--- src/rtl/multiply_divide_unit_if.sv ---
// Request/response bundle between the execute stage and the multiply/divide
// unit. The execute stage drives the master side; the unit is the slave.
interface multiply_divide_unit_if #(
    parameter int DATA_WIDTH   = 32,
    parameter int ALU_OP_WIDTH = 4
);
    logic                    start;
    logic [ALU_OP_WIDTH-1:0] op;
    logic                    flush;
    logic [DATA_WIDTH-1:0]   rs;
    logic [DATA_WIDTH-1:0]   rt;
    logic                    busy;
    logic                    done;
    logic                    div_by_zero;
    logic [DATA_WIDTH-1:0]   hi;
    logic [DATA_WIDTH-1:0]   lo;

    modport master (
        output start, op, flush, rs, rt,
        input  busy, done, div_by_zero, hi, lo
    );

    modport slave (
        input  start, op, flush, rs, rt,
        output busy, done, div_by_zero, hi, lo
    );
endinterface

--- src/rtl/multiply_divide_unit.sv ---
// Iterative multiply/divide unit owning the HI/LO registers.
// MUL/MULU use radix-2 shift-add, DIV/DIVU use restoring division, both on
// operand magnitudes with a final sign-correction step.
// Optional feature macro: MDU_FAST_MUL_EN -- when defined, MUL/MULU complete
// through a single-cycle combinational product instead of the iterative path.
module multiply_divide_unit #(
    parameter int DATA_WIDTH   = 32,
    parameter int ALU_OP_WIDTH = 4,
    parameter logic [ALU_OP_WIDTH-1:0] ALU_OP_MUL  = 1,
    parameter logic [ALU_OP_WIDTH-1:0] ALU_OP_MULU = 2,
    parameter logic [ALU_OP_WIDTH-1:0] ALU_OP_DIV  = 3,
    parameter logic [ALU_OP_WIDTH-1:0] ALU_OP_DIVU = 4,
    parameter logic [ALU_OP_WIDTH-1:0] ALU_OP_MTHI = 5,
    parameter logic [ALU_OP_WIDTH-1:0] ALU_OP_MTLO = 6
) (
    input logic                    clk,
    input logic                    rst_n,
    multiply_divide_unit_if.slave  bus
);

    localparam int W  = DATA_WIDTH;
    localparam int CW = $clog2(DATA_WIDTH);
    localparam logic [CW-1:0] LAST = CW'(DATA_WIDTH - 1);
    localparam logic [CW-1:0] ONE  = CW'(1);

    typedef enum logic [1:0] {IDLE, CALC, FIX} state_t;

    state_t          state;
    state_t          next_state;

    logic [2*W-1:0]  acc;
    logic [W-1:0]    op_a;
    logic [W-1:0]    src_rs;
    logic [CW-1:0]   count;
    logic            calc_div;
    logic            neg_res;
    logic            neg_rem;
    logic            div_zero;
    logic [W-1:0]    hi_q;
    logic [W-1:0]    lo_q;
    logic            done_q;
    logic            dbz_q;

    logic            is_mul_op;
    logic            is_div_op;
    logic            is_signed_op;
    logic            take;
    logic            launch;
    logic [W-1:0]    rs_mag;
    logic [W-1:0]    rt_mag;
    logic [W:0]      mul_sum;
    logic [W:0]      div_shift;
    logic [W:0]      div_trial;
    logic [2*W-1:0]  iter_next;
    logic [2*W-1:0]  mul_fixed;
    logic [W-1:0]    quot_fixed;
    logic [W-1:0]    rem_fixed;

    assign bus.busy        = (state != IDLE);
    assign bus.done        = done_q;
    assign bus.div_by_zero = dbz_q;
    assign bus.hi          = hi_q;
    assign bus.lo          = lo_q;

    // Request decode: a request is only taken in IDLE and never alongside flush
    always_comb begin
        is_mul_op    = (bus.op == ALU_OP_MUL) || (bus.op == ALU_OP_MULU);
        is_div_op    = (bus.op == ALU_OP_DIV) || (bus.op == ALU_OP_DIVU);
        is_signed_op = (bus.op == ALU_OP_MUL) || (bus.op == ALU_OP_DIV);
        take         = (state == IDLE) && bus.start && !bus.flush;
`ifdef MDU_FAST_MUL_EN
        launch       = take && is_div_op;
`else
        launch       = take && (is_mul_op || is_div_op);
`endif
        rs_mag       = (is_signed_op && bus.rs[W-1]) ? -bus.rs : bus.rs;
        rt_mag       = (is_signed_op && bus.rt[W-1]) ? -bus.rt : bus.rt;
    end

    // One iteration step: shift-add for multiply, restoring step for divide.
    // acc holds {partial_product, multiplier} or {remainder, dividend/quotient}.
    always_comb begin
        mul_sum   = {1'b0, acc[2*W-1:W]} + {1'b0, (acc[0] ? op_a : {W{1'b0}})};
        div_shift = acc[2*W-1:W-1];
        div_trial = div_shift - {1'b0, op_a};
        if (!calc_div) begin
            iter_next = {mul_sum, acc[W-1:1]};
        end else if (div_trial[W]) begin
            iter_next = {div_shift[W-1:0], acc[W-2:0], 1'b0};
        end else begin
            iter_next = {div_trial[W-1:0], acc[W-2:0], 1'b1};
        end
    end

    // Sign correction of the magnitude result for the final write-back
    always_comb begin
        mul_fixed  = neg_res ? -acc : acc;
        quot_fixed = neg_res ? -acc[W-1:0] : acc[W-1:0];
        rem_fixed  = neg_rem ? -acc[2*W-1:W] : acc[2*W-1:W];
    end

`ifdef MDU_FAST_MUL_EN
    logic [2*W-1:0] fast_mag;
    logic [2*W-1:0] fast_product;

    // Single-cycle product of the magnitudes, negated when signs differ
    always_comb begin
        fast_mag     = {{W{1'b0}}, rs_mag} * {{W{1'b0}}, rt_mag};
        fast_product = (is_signed_op && (bus.rs[W-1] ^ bus.rt[W-1])) ? -fast_mag : fast_mag;
    end
`endif

    // State register
    always_ff @(posedge clk or negedge rst_n) begin
        if (!rst_n) begin
            state <= IDLE;
        end else begin
            state <= next_state;
        end
    end

    // Next-state logic; flush overrides everything and returns to IDLE
    always_comb begin
        next_state = state;
        case (state)
            IDLE:    if (launch) next_state = CALC;
            CALC:    if (count == LAST) next_state = FIX;
            FIX:     next_state = IDLE;
            default: next_state = IDLE;
        endcase
        if (bus.flush) next_state = IDLE;
    end

    // Datapath: operand capture, iteration, and HI/LO write-back with done pulse
    always_ff @(posedge clk or negedge rst_n) begin
        if (!rst_n) begin
            acc      <= '0;
            op_a     <= '0;
            src_rs   <= '0;
            count    <= '0;
            calc_div <= 1'b0;
            neg_res  <= 1'b0;
            neg_rem  <= 1'b0;
            div_zero <= 1'b0;
            hi_q     <= '0;
            lo_q     <= '0;
            done_q   <= 1'b0;
            dbz_q    <= 1'b0;
        end else begin
            done_q <= 1'b0;
            dbz_q  <= 1'b0;
            case (state)
                IDLE: begin
                    if (take && bus.op == ALU_OP_MTHI) begin
                        hi_q <= bus.rs;
                    end else if (take && bus.op == ALU_OP_MTLO) begin
                        lo_q <= bus.rs;
`ifdef MDU_FAST_MUL_EN
                    end else if (take && is_mul_op) begin
                        {hi_q, lo_q} <= fast_product;
                        done_q       <= 1'b1;
`endif
                    end else if (launch) begin
                        calc_div <= is_div_op;
                        op_a     <= is_div_op ? rt_mag : rs_mag;
                        acc      <= {{W{1'b0}}, (is_div_op ? rs_mag : rt_mag)};
                        neg_res  <= is_signed_op && (bus.rs[W-1] ^ bus.rt[W-1]);
                        neg_rem  <= is_signed_op && bus.rs[W-1];
                        div_zero <= is_div_op && (bus.rt == '0);
                        src_rs   <= bus.rs;
                        count    <= '0;
                    end
                end
                CALC: begin
                    if (!bus.flush) begin
                        acc   <= iter_next;
                        count <= count + ONE;
                    end
                end
                FIX: begin
                    if (!bus.flush) begin
                        if (!calc_div) begin
                            {hi_q, lo_q} <= mul_fixed;
                        end else if (div_zero) begin
                            hi_q <= src_rs;
                            lo_q <= {W{1'b1}};
                        end else begin
                            hi_q <= rem_fixed;
                            lo_q <= quot_fixed;
                        end
                        done_q <= 1'b1;
                        dbz_q  <= calc_div && div_zero;
                    end
                end
                default: ;
            endcase
        end
    end

endmodule

--- src/flat_wrapper.sv ---
// flat-port wrapper written by rule: the top's interface ports become plain ports
module multiply_divide_unit_flat 
#(
    parameter int DATA_WIDTH   = 32,
    parameter int ALU_OP_WIDTH = 4,
    parameter logic [ALU_OP_WIDTH-1:0] ALU_OP_MUL  = 1,
    parameter logic [ALU_OP_WIDTH-1:0] ALU_OP_MULU = 2,
    parameter logic [ALU_OP_WIDTH-1:0] ALU_OP_DIV  = 3,
    parameter logic [ALU_OP_WIDTH-1:0] ALU_OP_DIVU = 4,
    parameter logic [ALU_OP_WIDTH-1:0] ALU_OP_MTHI = 5,
    parameter logic [ALU_OP_WIDTH-1:0] ALU_OP_MTLO = 6
)
  (clk, rst_n, bus_start, bus_op, bus_flush, bus_rs, bus_rt, bus_busy, bus_done, bus_div_by_zero, bus_hi, bus_lo);
  multiply_divide_unit_if #(.DATA_WIDTH(DATA_WIDTH), .ALU_OP_WIDTH(ALU_OP_WIDTH)) bus_i ();
  input logic clk;
  input logic rst_n;
  input wire logic [$bits(bus_i.start)-1:0] bus_start;
  input wire logic [$bits(bus_i.op)-1:0] bus_op;
  input wire logic [$bits(bus_i.flush)-1:0] bus_flush;
  input wire logic [$bits(bus_i.rs)-1:0] bus_rs;
  input wire logic [$bits(bus_i.rt)-1:0] bus_rt;
  output wire logic [$bits(bus_i.busy)-1:0] bus_busy;
  output wire logic [$bits(bus_i.done)-1:0] bus_done;
  output wire logic [$bits(bus_i.div_by_zero)-1:0] bus_div_by_zero;
  output wire logic [$bits(bus_i.hi)-1:0] bus_hi;
  output wire logic [$bits(bus_i.lo)-1:0] bus_lo;
  assign bus_i.start = bus_start;
  assign bus_i.op = bus_op;
  assign bus_i.flush = bus_flush;
  assign bus_i.rs = bus_rs;
  assign bus_i.rt = bus_rt;
  assign bus_busy = bus_i.busy;
  assign bus_done = bus_i.done;
  assign bus_div_by_zero = bus_i.div_by_zero;
  assign bus_hi = bus_i.hi;
  assign bus_lo = bus_i.lo;
  multiply_divide_unit #(.DATA_WIDTH(DATA_WIDTH), .ALU_OP_WIDTH(ALU_OP_WIDTH), .ALU_OP_MUL(ALU_OP_MUL), .ALU_OP_MULU(ALU_OP_MULU), .ALU_OP_DIV(ALU_OP_DIV), .ALU_OP_DIVU(ALU_OP_DIVU), .ALU_OP_MTHI(ALU_OP_MTHI), .ALU_OP_MTLO(ALU_OP_MTLO)) u_core (.clk(clk), .rst_n(rst_n), .bus(bus_i));
endmodule
--- config.mk ---
export PLATFORM = ihp-sg13g2
export DESIGN_NAME = multiply_divide_unit_flat
export DESIGN_NICKNAME = d
export VERILOG_FILES = /design/src/rtl/multiply_divide_unit_if.sv /design/src/rtl/multiply_divide_unit.sv /design/src/flat_wrapper.sv
export SDC_FILE = /design/constraint.sdc
export NUM_CORES = 1
export LEC_CHECK = 0
export ABC_CLOCK_PERIOD_IN_PS = 4800
export BUFFER_PORTS_ARGS = -buffer_cell sg13g2_buf_2
export CORE_ASPECT_RATIO = 1.4
export CORE_MARGIN = 30
export CORE_UTILIZATION = 60
export CTS_BUF_LIST = sg13g2_buf_4 sg13g2_buf_8
export DETAILED_ROUTE_END_ITERATION = 8
export PLACE_DENSITY = 0.86
export SYNTH_ARGS = -nofsm -noshare
export SYNTH_HDL_FRONTEND = slang
export SYNTH_SLANG_ARGS = --single-unit
--- constraint.sdc ---
create_clock -name clk -period 4.8 [get_ports clk]
set_input_delay 1.44 -clock clk [delete_from_list [all_inputs] [get_ports clk]]
set_output_delay 1.44 -clock clk [all_outputs]
set_load 0.01 [all_outputs]
==> impl_metrics.tcl, run 1 <==
set metrics [dict create \
    grtUsageTotal 0.121 \
    netSwitchingFraction 0.351 \
    tritoncts "built" \
    total_leakage_power_uw 1.42 \
    syn_area_um2 32300 \
    htreeDepth 2 \
    yosys-top-cells-count "o21ai_1, nand2_1, buf_1, dfrbpq_1, a21oi_1" \
    cp.required_ns 4.97 \
    hp-class "flop to flop" \
    num_antenna_cells 0 \
    grt_pass1_wl_mm 123 \
    period_minus_slack_ns 4.08 \
    globalplace.congestion 0.569 \
    postCtsSetupBuffers 0 \
    cp_data_arrival_time_ns 4.24 \
    drive_above_1_share 0.0793 \
    drtAntennaViolNets 0 \
    power_density_nw_per_um2 199 \
    wl_per_cell_um 31.2 \
    setup_tns_ns 0 \
    vdd_ir_drop_max_mv 3.31 \
    endpoint_kind "flop" \
    first_pass_iters 7 \
    cp_max_fo 5 \
    tap_cells 0 \
    rsz0062_at_grt "no" \
    regToRegStartpoint "u_core.acc[40]$_DFFE_PN0P_" \
    hold_viol_final 0 \
    area_delta_synth_final_pct 4.21 \
    period_share 0.849 \
    synth-xor-area-share 0.0934 \
    drv_slew 0 \
    clock_latency_ns 0.29 \
    avgViaCountPerCell 7.40 \
    synth_comb_area_leader "compound AO/OA/AOI/OAI gates" \
    worst_pin_slew_ns 0.590 \
    rows 72 \
    setup_viol 0 \
    port_buffers 138 \
    max-cap-violations 0 \
    ctsLongestPathBuffers 3 \
    pwr-share-comb 0.385 \
    syn_inst 2492 \
    synth_compound_area_frac 0.232 \
    drt_iter0_markers 1855 \
    num_vias 19300 \
    dp_hpwl_mm 66.5 \
    die_w_um 256 \
    yosys.area.top_type "dfrbpq_1" \
    clock_power_share 0.145 \
    n_fill_cell 2715 \
    drcViolationCount 0 \
    overflow 0 \
    critPathKind "input pin to flop" \
    holdBufCountCts 0 \
    cts_buffers 31 \
    grt_pass1_vias 17500 \
    cts_sinks 205 \
    root_buffer "buf_8" \
    yosysSeqAreaShare 0.311 \
    fmax_mhz 245 \
    synth_seq_cells 205 \
    antenna_found_initial 0 \
    start_util 0.606 \
    start_kind "input pin" \
    drv_fanout 0 \
    power.total_uw 6720 \
    pwr-share-seq 0.470 \
    ys_warn_count 1 \
    syn_nets 2564 \
    synth_flop_cell "dfrbpq_1" \
    cts_resized 0 \
    grt_max_degree 9 \
    yosys.area_share.simple 0.218 \
    ioPinCount 139 \
    fin_nets 2680 \
    relSlewSlack 0.765 \
    internal-power_uw 4360 \
    synth.most_common_cell "o21ai_1" \
    clk_transition_reported_paths_ns 0.04 \
    synthTopCellsByArea "dfrbpq_1, o21ai_1, xnor2_1" \
    finClkSkew_ns 0.00953 \
    hold_path_startpoint "u_core.src_rs[0]$_DFFE_PN0P_" \
    yosys.cell_types.count 36 \
    avgSynthCellArea_um2 13.0 \
    coreArea_um2 53300 \
    switching_power_uw 2360 \
    status "finished, final reports clean" \
    cp-startpoint "bus_rs[0]" \
    die_area_um2 85700 \
    wirelength_mm 81.4 \
    synth_top_cell_area_share 0.311 \
    die_h_um 335 \
    synthMuxAreaShare 0.0455 \
]
-- placed cells by master (no fill, tap or decap), types with 63 or more instances in the layout --
cell type	instances
a21o_1	63
a21oi_1	196
a221oi_1	73
a22oi_1	66
buf_1	266
buf_2	141
dfrbpq_1	205
inv_1	110
mux2_1	81
nand2_1	281
nand3_1	90
nor2_1	181
o21ai_1	328
xnor2_1	151
-- routing by layer --
metal   vias up  global-route usage  share of wire  routed length [um]
Metal1     8874                   -              -                   -
Metal3     1477               0.165           0.39               31800
Metal2     8924               0.314           0.48               38700
Metal4       31              0.0225           0.13               10600
Metal5        -                   0         0.0022                 178
-- worst max-delay path: stages --
cell	delay, ns
buf_2	0.08
or4_1	0.27
nor4_2	0.23
nand4_1	0.30
nor4_2	0.25
and3_1	0.20
nand2_1	0.11
nor3_1	0.15
nand2_1	0.15
nor3_2	0.21
and3_1	0.20
nand3_1	0.16
nor3_2	0.11
o21ai_1	0.10
mux2_1	0.13
a21oi_1	0.08
a21o_1	0.08
-- final cells by class --
type / count / area [um^2] / share of cell area
Clock buffer: 33 / 778 / 0.0231
Clock inverter: 2 / 12.7 / 0.000377
Inverter: 111 / 608 / 0.0180
Multi-Input combinational cell: 1852 / 19000 / 0.565
Sequential cell: 205 / 10000 / 0.298
Timing Repair Buffer: 407 / 3210 / 0.0953
-- power by group through the flow --
| stage | combinational, uW | clock (uW) | sequential (uW) |
|---|---|---|---|
| after global routing | 2820 | 1020 | 3190 |
| final | 2590 | 971 | 3160 |
| after CTS | 2530 | 955 | 3150 |
| after floorplan | 2110 | 0 | 2970 |
| after detailed placement | 2510 | 0 | 3170 |
| after global placement | 2420 | 0 | 3150 |
-- kinds of logic (layout without fill, tap and decap cells) --
kind of cell	Yosys count	in the layout
and+or+nand+nor	826	826
AOI/OAI and AO/OA	737	737
buffers and inverters	435	553
xor gates and xnor gates	208	208
DFF	205	205
muxes	81	81
-- state kept, by name (all words and copies together), names as in the netlist --
name / flops
u_core.acc: 64
u_core.div_zero: 1
u_core.op_a: 32
u_core.bus.done: 1
u_core.neg_rem: 1
u_core.src_rs: 32
u_core.bus.lo: 32
u_core.count: 5
u_core.calc_div: 1
u_core.bus.hi: 32
u_core.neg_res: 1
u_core.bus.div_by_zero: 1
u_core.state: 2
-- worst paths after layout --
check,end,slack (ns),cells past startpoint
max in group asynchronous,u_core.acc[60]$_DFFE_PN0P_,2.32,6
min in group asynchronous,u_core.acc[9]$_DFFE_PN0P_,1.43,1
worst max-delay path,u_core.acc[31]$_DFFE_PN0P_,0.72,17
worst min-delay path,u_core.src_rs[0]$_DFFE_PN0P_,0.29,2
worst max register to register,u_core.acc[33]$_DFFE_PN0P_,1.08,20
worst min register to register,u_core.src_rs[0]$_DFFE_PN0P_,0.29,2
-- per-stage QoR --
step                      cells  setup WS (ns)  hold slack (ns)  cell area (um^2)  utilization
after global placement     2575          0.578            0.273             32900        0.617
after global routing       2610          0.549            0.304             33700        0.632
after detailed placement   2575          0.520            0.278             32900        0.617
after floorplan            2492          0.933            0.260             32300            -
final                      2610          0.724            0.287             33700        0.632
after CTS                  2610          0.803            0.288             33700        0.632
No activity file was read; power rests on OpenSTA's default activity.
==> inputs of run 2 (changes only) <==
--- a/config.mk
+++ b/config.mk
@@ -5,11 +5,11 @@
 export SDC_FILE = /design/constraint.sdc
 export NUM_CORES = 1
 export LEC_CHECK = 0
-export ABC_CLOCK_PERIOD_IN_PS = 4800
+export ABC_CLOCK_PERIOD_IN_PS = 3350
 export BUFFER_PORTS_ARGS = -buffer_cell sg13g2_buf_2
 export CORE_ASPECT_RATIO = 1.4
 export CORE_MARGIN = 30
-export CORE_UTILIZATION = 60
+export CORE_UTILIZATION = 57
 export CTS_BUF_LIST = sg13g2_buf_4 sg13g2_buf_8
 export DETAILED_ROUTE_END_ITERATION = 8
 export PLACE_DENSITY = 0.86
==> constraint.sdc (replaced) <==
create_clock -name clk -period 3.35 [get_ports clk]
set_input_delay 1.005 -clock clk [delete_from_list [all_inputs] [get_ports clk]]
set_output_delay 1.005 -clock clk [all_outputs]
set_load 0.01 [all_outputs]
==> run 2 against run 1 <==
Via count rose by 1.8%. Critical path depth did not move. Total power rose by 46%. Cell count rose by 2.9%. Clock power rose by 44%. Hold slack improved by 0.0012 ns. Sequential power rose by 44%. Setup slack got worse by 0.59 ns. Register-to-register slack got worse by 0.93 ns. Design area rose by 2.2%. Non-clock buffer count rose by 76. Critical endpoint unchanged. Largest power group unchanged.
==> impl_metrics.tcl, run 2 (synthesis gave the netlist of run 1 again) <==
set metrics [dict create \
    cts_sinks 205 \
    avgViaCountPerCell 7.32 \
    start_util 0.576 \
    cts_buffers 31 \
    grtUsageTotal 0.118 \
    coreArea_um2 56100 \
    clk_transition_reported_paths_ns 0.03 \
    period_minus_slack_ns 3.21 \
    drv_fanout 0 \
    crit_cells 17 \
    drcViolationCount 0 \
    ctsLongestPathBuffers 3 \
    cp_top_family "simple AND/OR/NAND/NOR gates" \
    cp_max_fo 3 \
    min_path_cells 2 \
    final_cell_mix "o21ai_1, buf_1, nand2_1" \
    crit_slowest_cell "or4_1" \
    hold_viol_final 0 \
    cp_common_cell "nor3_2" \
    status "finished, final reports clean" \
    num_vias 19600 \
    endpoint_kind "flop" \
    tritoncts "built" \
    cp.required_ns 3.51 \
    hp-class "flop to flop" \
    crit_path_max_incr_delay_ns 0.22 \
    crit_buf_inv 1 \
    drv_slew 0 \
    port_buffers 138 \
    relSlewSlack 0.738 \
    regMostFlops "u_core.acc" \
    critPathKind "input pin to flop" \
    die_w_um 261 \
    tap_cells 0 \
    max-cap-violations 0 \
    r2r_cells 16 \
    root_buffer "buf_8" \
    period_share 0.960 \
    globalplace.congestion 0.574 \
    grt_pass1_wl_mm 125 \
    dp_hpwl_mm 68.1 \
    setup_viol 0 \
    total_leakage_power_uw 1.55 \
    grt_pass1_vias 17700 \
    die_h_um 342 \
    postPlaceCellArea_um2 33500 \
    ioPinCount 139 \
    finClkSkew_ns 0.0164 \
    drive_above_1_share 0.0909 \
    stdcell_area_um2 34400 \
    fin_nets 2756 \
    die_area_um2 89300 \
    worst_pin_slew_ns 0.656 \
    drt_iter0_markers 1962 \
    clock_latency_ns 0.29 \
    grt_max_degree 9 \
    crit_chain "buf_2, or4_1, nor4_2, nand4_1, nor4_2, and3_1, nand2_1, nor3_2, nand2_2, nor3_2, and3_1, nand3_1, nor3_2, o21ai_1, mux2_1, a21oi_1, a21o_1" \
    first_pass_iters 5 \
    power_density_nw_per_um2 284 \
    rows 74 \
    start_kind "input pin" \
    wirelength_mm 83.1 \
    overflow 0 \
    cp_data_arrival_time_ns 3.37 \
    wl_per_cell_um 30.9 \
    htreeDepth 2 \
    holdBufCountCts 0 \
    drtAntennaViolNets 0 \
    num_antenna_cells 0 \
    setup_tns_ns 0 \
    largest_reg_flops 64 \
    area_delta_synth_final_pct 6.50 \
    antenna_found_initial 0 \
    final_common_cell "o21ai_1" \
    final_util 0.613 \
    fmax_mhz 311 \
    vdd_ir_drop_max_mv 9.52 \
]
==> run 2: changes by cell type in the layout (fill, tap and decap cells not counted), moves of 2 or more <==
cell	delta
buf_1	+44
buf_2	+21
buf_4	+7
buf_8	+5
nor3_1	-2
nor3_2	+2
==> run 2: through the flow <==
stage | setup WS, ns | cells | total power [uW] | hold WS [ns]
global route | -0.0382 | 2685 | 10300 | 0.302
detailed placement | -0.152 | 2643 | 8260 | 0.275
CTS | 0.0846 | 2677 | 9640 | 0.288
floorplan | -0.0516 | 2492 | 7280 | 0.260
finish | 0.135 | 2685 | 9780 | 0.288
global placement | -0.108 | 2643 | 8100 | 0.271
==> run 2: worst register-to-register path, stage delays in order (launching register included) <==
cell and delay (ns):
dfrbpq_1 0.21, or4_1 0.26, or4_1 0.26, nor4_2 0.20, and4_1 0.26, nand3b_1 0.16, or4_1 0.26, or3_1 0.17
or2_1 0.13, nor3_2 0.19, nor2b_2 0.24, buf_1 0.12, a21oi_1 0.06, nor2_1 0.11, o21ai_1 0.09, a221oi_1 0.23
a21o_1 0.13
==> run 2: area by class of cell <==
type | count | area (um^2)
multi-input cells | 1852 | 19100
flip-flops and latches | 205 | 10000
fillers | 2942 | 21700
inverters | 111 | 608
clock buffers | 34 | 802
repair buffers | 483 | 3920
==> run 2: path summary, 6_finish.rpt <==
check / slack [ns] / startpoint / end
max reg2reg: 0.15 / u_core.acc[0]$_DFFE_PN0P_ / u_core.bus.hi[8]$_DFFE_PN0P_
min: 0.29 / u_core.bus.hi[19]$_DFFE_PN0P_ / u_core.bus.hi[19]$_DFFE_PN0P_
max in group asynchronous: 1.54 / rst_n / u_core.bus.hi[19]$_DFFE_PN0P_
min reg2reg: 0.29 / u_core.bus.hi[19]$_DFFE_PN0P_ / u_core.bus.hi[19]$_DFFE_PN0P_
max: 0.14 / bus_rs[0] / u_core.acc[31]$_DFFE_PN0P_
min in group asynchronous: 0.92 / rst_n / u_core.acc[5]$_DFFE_PN0P_
==> run 2: routing by layer <==
metal	wire [um]	vias up	GRT usage	share of wire
Metal5	46	-	0	0.00055
Metal3	31900	1593	0.156	0.38
Metal1	-	9049	-	-
Metal2	38300	8988	0.309	0.46
Metal4	12800	15	0.0247	0.15
==> run 2: power by group <==
group | switching (uW) | internal [uW]
logic | 2330 | 1510
clock network | 652 | 747
registers | 455 | 4080
==> run 2: timing repair <==
item                                    in CTS  in global routing
gates resized for setup                      0                  8
setup buffers                                0                  8
endpoints found under the setup margin       0                 40
==> inputs of run 3 (changes only) <==
--- a/config.mk
+++ b/config.mk
@@ -5,9 +5,8 @@
 export SDC_FILE = /design/constraint.sdc
 export NUM_CORES = 1
 export LEC_CHECK = 0
-export ABC_CLOCK_PERIOD_IN_PS = 3350
+export ABC_CLOCK_PERIOD_IN_PS = 2700
 export BUFFER_PORTS_ARGS = -buffer_cell sg13g2_buf_2
-export CORE_ASPECT_RATIO = 1.4
 export CORE_MARGIN = 30
 export CORE_UTILIZATION = 57
 export CTS_BUF_LIST = sg13g2_buf_4 sg13g2_buf_8
==> constraint.sdc (replaced) <==
create_clock -name clk -period 2.7 [get_ports clk]
set_input_delay 0.81 -clock clk [delete_from_list [all_inputs] [get_ports clk]]
set_output_delay 0.81 -clock clk [all_outputs]
set_load 0.01 [all_outputs]
==> run 3 against run 2 <==
The run now ends with negative setup slack unresolved. Design area up 9.6%. Setup slack worse by 0.58 ns. Core utilization up 6.4 points. Combinational power up 49%. Clock power up 23%. Global-route usage up 1.7 points. Critical path depth unchanged. Critical endpoint unchanged. Sequential cell count unchanged. Non-clock buffer count up 288. Register-to-register slack worse by 0.44 ns.
==> impl_metrics.tcl, run 3 (synthesis gave the netlist of run 1 again) <==
set metrics [dict create \
    root_buffer "buf_8" \
    setup_viol 88 \
    cp.required_ns 2.86 \
    avgViaCountPerCell 7.37 \
    wl_per_cell_um 32.4 \
    tritoncts "built" \
    globalplace.congestion 0.543 \
    grt_max_degree 9 \
    drcViolationCount 0 \
    ioPinCount 139 \
    overflow 0 \
    drive_above_1_share 0.128 \
    status "complete, but fails checks" \
    die_area_um2 88900 \
    period_share 1.17 \
    hold_viol_final 0 \
    vdd_ir_drop_max_mv 9.82 \
    port_buffers 138 \
    antenna_found_initial 0 \
    drt_iter0_markers 2363 \
    coreArea_um2 55700 \
    endpoint_kind "flop" \
    clk_transition_reported_paths_ns 0.03 \
    largest_reg_flops 64 \
    stdcell_area_um2 37700 \
    dp_hpwl_mm 70.2 \
    cts_sinks 205 \
    drv_fanout 0 \
    relSlewSlack 0.760 \
    num_vias 21900 \
    regMostFlops "u_core.acc" \
    first_pass_iters 5 \
    grt_pass1_wl_mm 143 \
    cp_max_fo 2 \
    worst_pin_slew_ns 0.601 \
    num_antenna_cells 0 \
    tap_cells 0 \
    grtUsageTotal 0.135 \
    final_common_cell "buf_1" \
    total_leakage_power_uw 1.41 \
    timing.final.ws_setup_ns -0.449 \
    grt_pass1_vias 19700 \
    wl_metal4_mm 17.2 \
    clock_latency_ns 0.29 \
    wl_metal3_mm 38.0 \
    postPlaceCellArea_um2 34800 \
    holdBufCountCts 0 \
    n_fill_cell 2500 \
    cts_buffers 31 \
    wirelength_mm 96.5 \
    ctsLongestPathBuffers 3 \
    drtAntennaViolNets 0 \
    die_h_um 298 \
    rsz0062_at_grt "yes" \
    critPathKind "input pin to flop" \
    start_util 0.581 \
    finalNonFillerCells 2975 \
    hp-class "flop to flop" \
    max-cap-violations 0 \
    area_delta_synth_final_pct 16.7 \
    finClkSkew_ns 0.0150 \
    pre_cts_ws_ns -0.595 \
    dp.cells 2790 \
    fmax_mhz 318 \
    power_density_nw_per_um2 346 \
    die_w_um 298 \
    rows 62 \
    power.total_uw 13000 \
    start_kind "input pin" \
    htreeDepth 2 \
    period_minus_slack_ns 3.15 \
    violations "negative setup slack" \
    cp_data_arrival_time_ns 3.31 \
    wl_metal2_mm 41.0 \
    final_cell_mix "buf_1, o21ai_1, nand2_1" \
    fin_nets 3044 \
    drv_slew 0 \
]
## run 3: through the flow
step | setup TNS [ns] | utilization | hold slack [ns]
final | -17.30 | 0.678 | 0.284
after global routing | -26.45 | 0.678 | 0.298
after CTS | -2.70 | 0.674 | 0.286
after detailed placement | -15.09 | 0.624 | 0.277
after global placement | -8.85 | 0.624 | 0.273
after floorplan | -3.87 | - | 0.260
## run 3: per-layer routing
| layer | GRT usage | vias up | share of wire |
|---|---|---|---|
| Metal1 | - | 9624 | - |
| Metal2 | 0.333 | 9998 | 0.42 |
| Metal3 | 0.190 | 2239 | 0.39 |
| Metal4 | 0.0370 | 69 | 0.18 |
| Metal5 | 0 | - | 0.0035 |
## run 3: worst paths after layout
path | from | to | slack, ns | depth (start not counted)
setup / recovery | bus_rt[3] | u_core.acc[31]$_DFFE_PN0P_ | -0.45 | 17
hold / removal | u_core.bus.lo[19]$_DFFE_PN0P_ | u_core.bus.lo[19]$_DFFE_PN0P_ | 0.28 | 2
setup reg to reg | u_core.acc[31]$_DFFE_PN0P_ | u_core.acc[61]$_DFFE_PN0P_ | -0.29 | 20
hold reg to reg | u_core.bus.lo[19]$_DFFE_PN0P_ | u_core.bus.lo[19]$_DFFE_PN0P_ | 0.28 | 2
max in group asynchronous | rst_n | u_core.acc[42]$_DFFE_PN0P_ | 1.19 | 4
min in group asynchronous | rst_n | u_core.bus.hi[28]$_DFFE_PN0P_ | 0.82 | 1
## run 3: repair_timing
| action | in CTS | in global routing |
|---|---|---|
| setup endpoints to repair | 76 | 112 |
| setup buffers | 176 | 37 |
| gates resized for setup | 93 | 60 |
| pin swaps | 105 | 107 |
## run 3: power breakdown
part / internal [uW] / total [uW] / switching (uW)
combinational: 2370 / 5720 / 3360
clock: 904 / 1720 / 817
sequential: 5070 / 5600 / 530
total: 8340 / 13000 / 4700
## run 3: cell type report
class,count,area (um^2),share of cell area
Sequential cell,205,10100,0.267
Multi-Input combinational cell,1852,19500,0.516
Inverter,111,608,0.0161
Clock buffer,33,778,0.0206
Clock inverter,3,16.3,0.000433
Timing Repair Buffer,771,6820,0.181
## run 3: critical path, cell delays in order
cell and delay [ns]:
buf_16 0.06, nor4_2 0.18, nand4_1 0.18, nor4_2 0.22
nand3_1 0.16, or4_1 0.22, or4_1 0.27, nor3_2 0.14
nand2b_2 0.08, or2_1 0.14, nor4_2 0.16, nor2b_2 0.16
nor2b_2 0.12, o21ai_1 0.08, mux2_1 0.16, a21oi_2 0.09
a21o_1 0.09
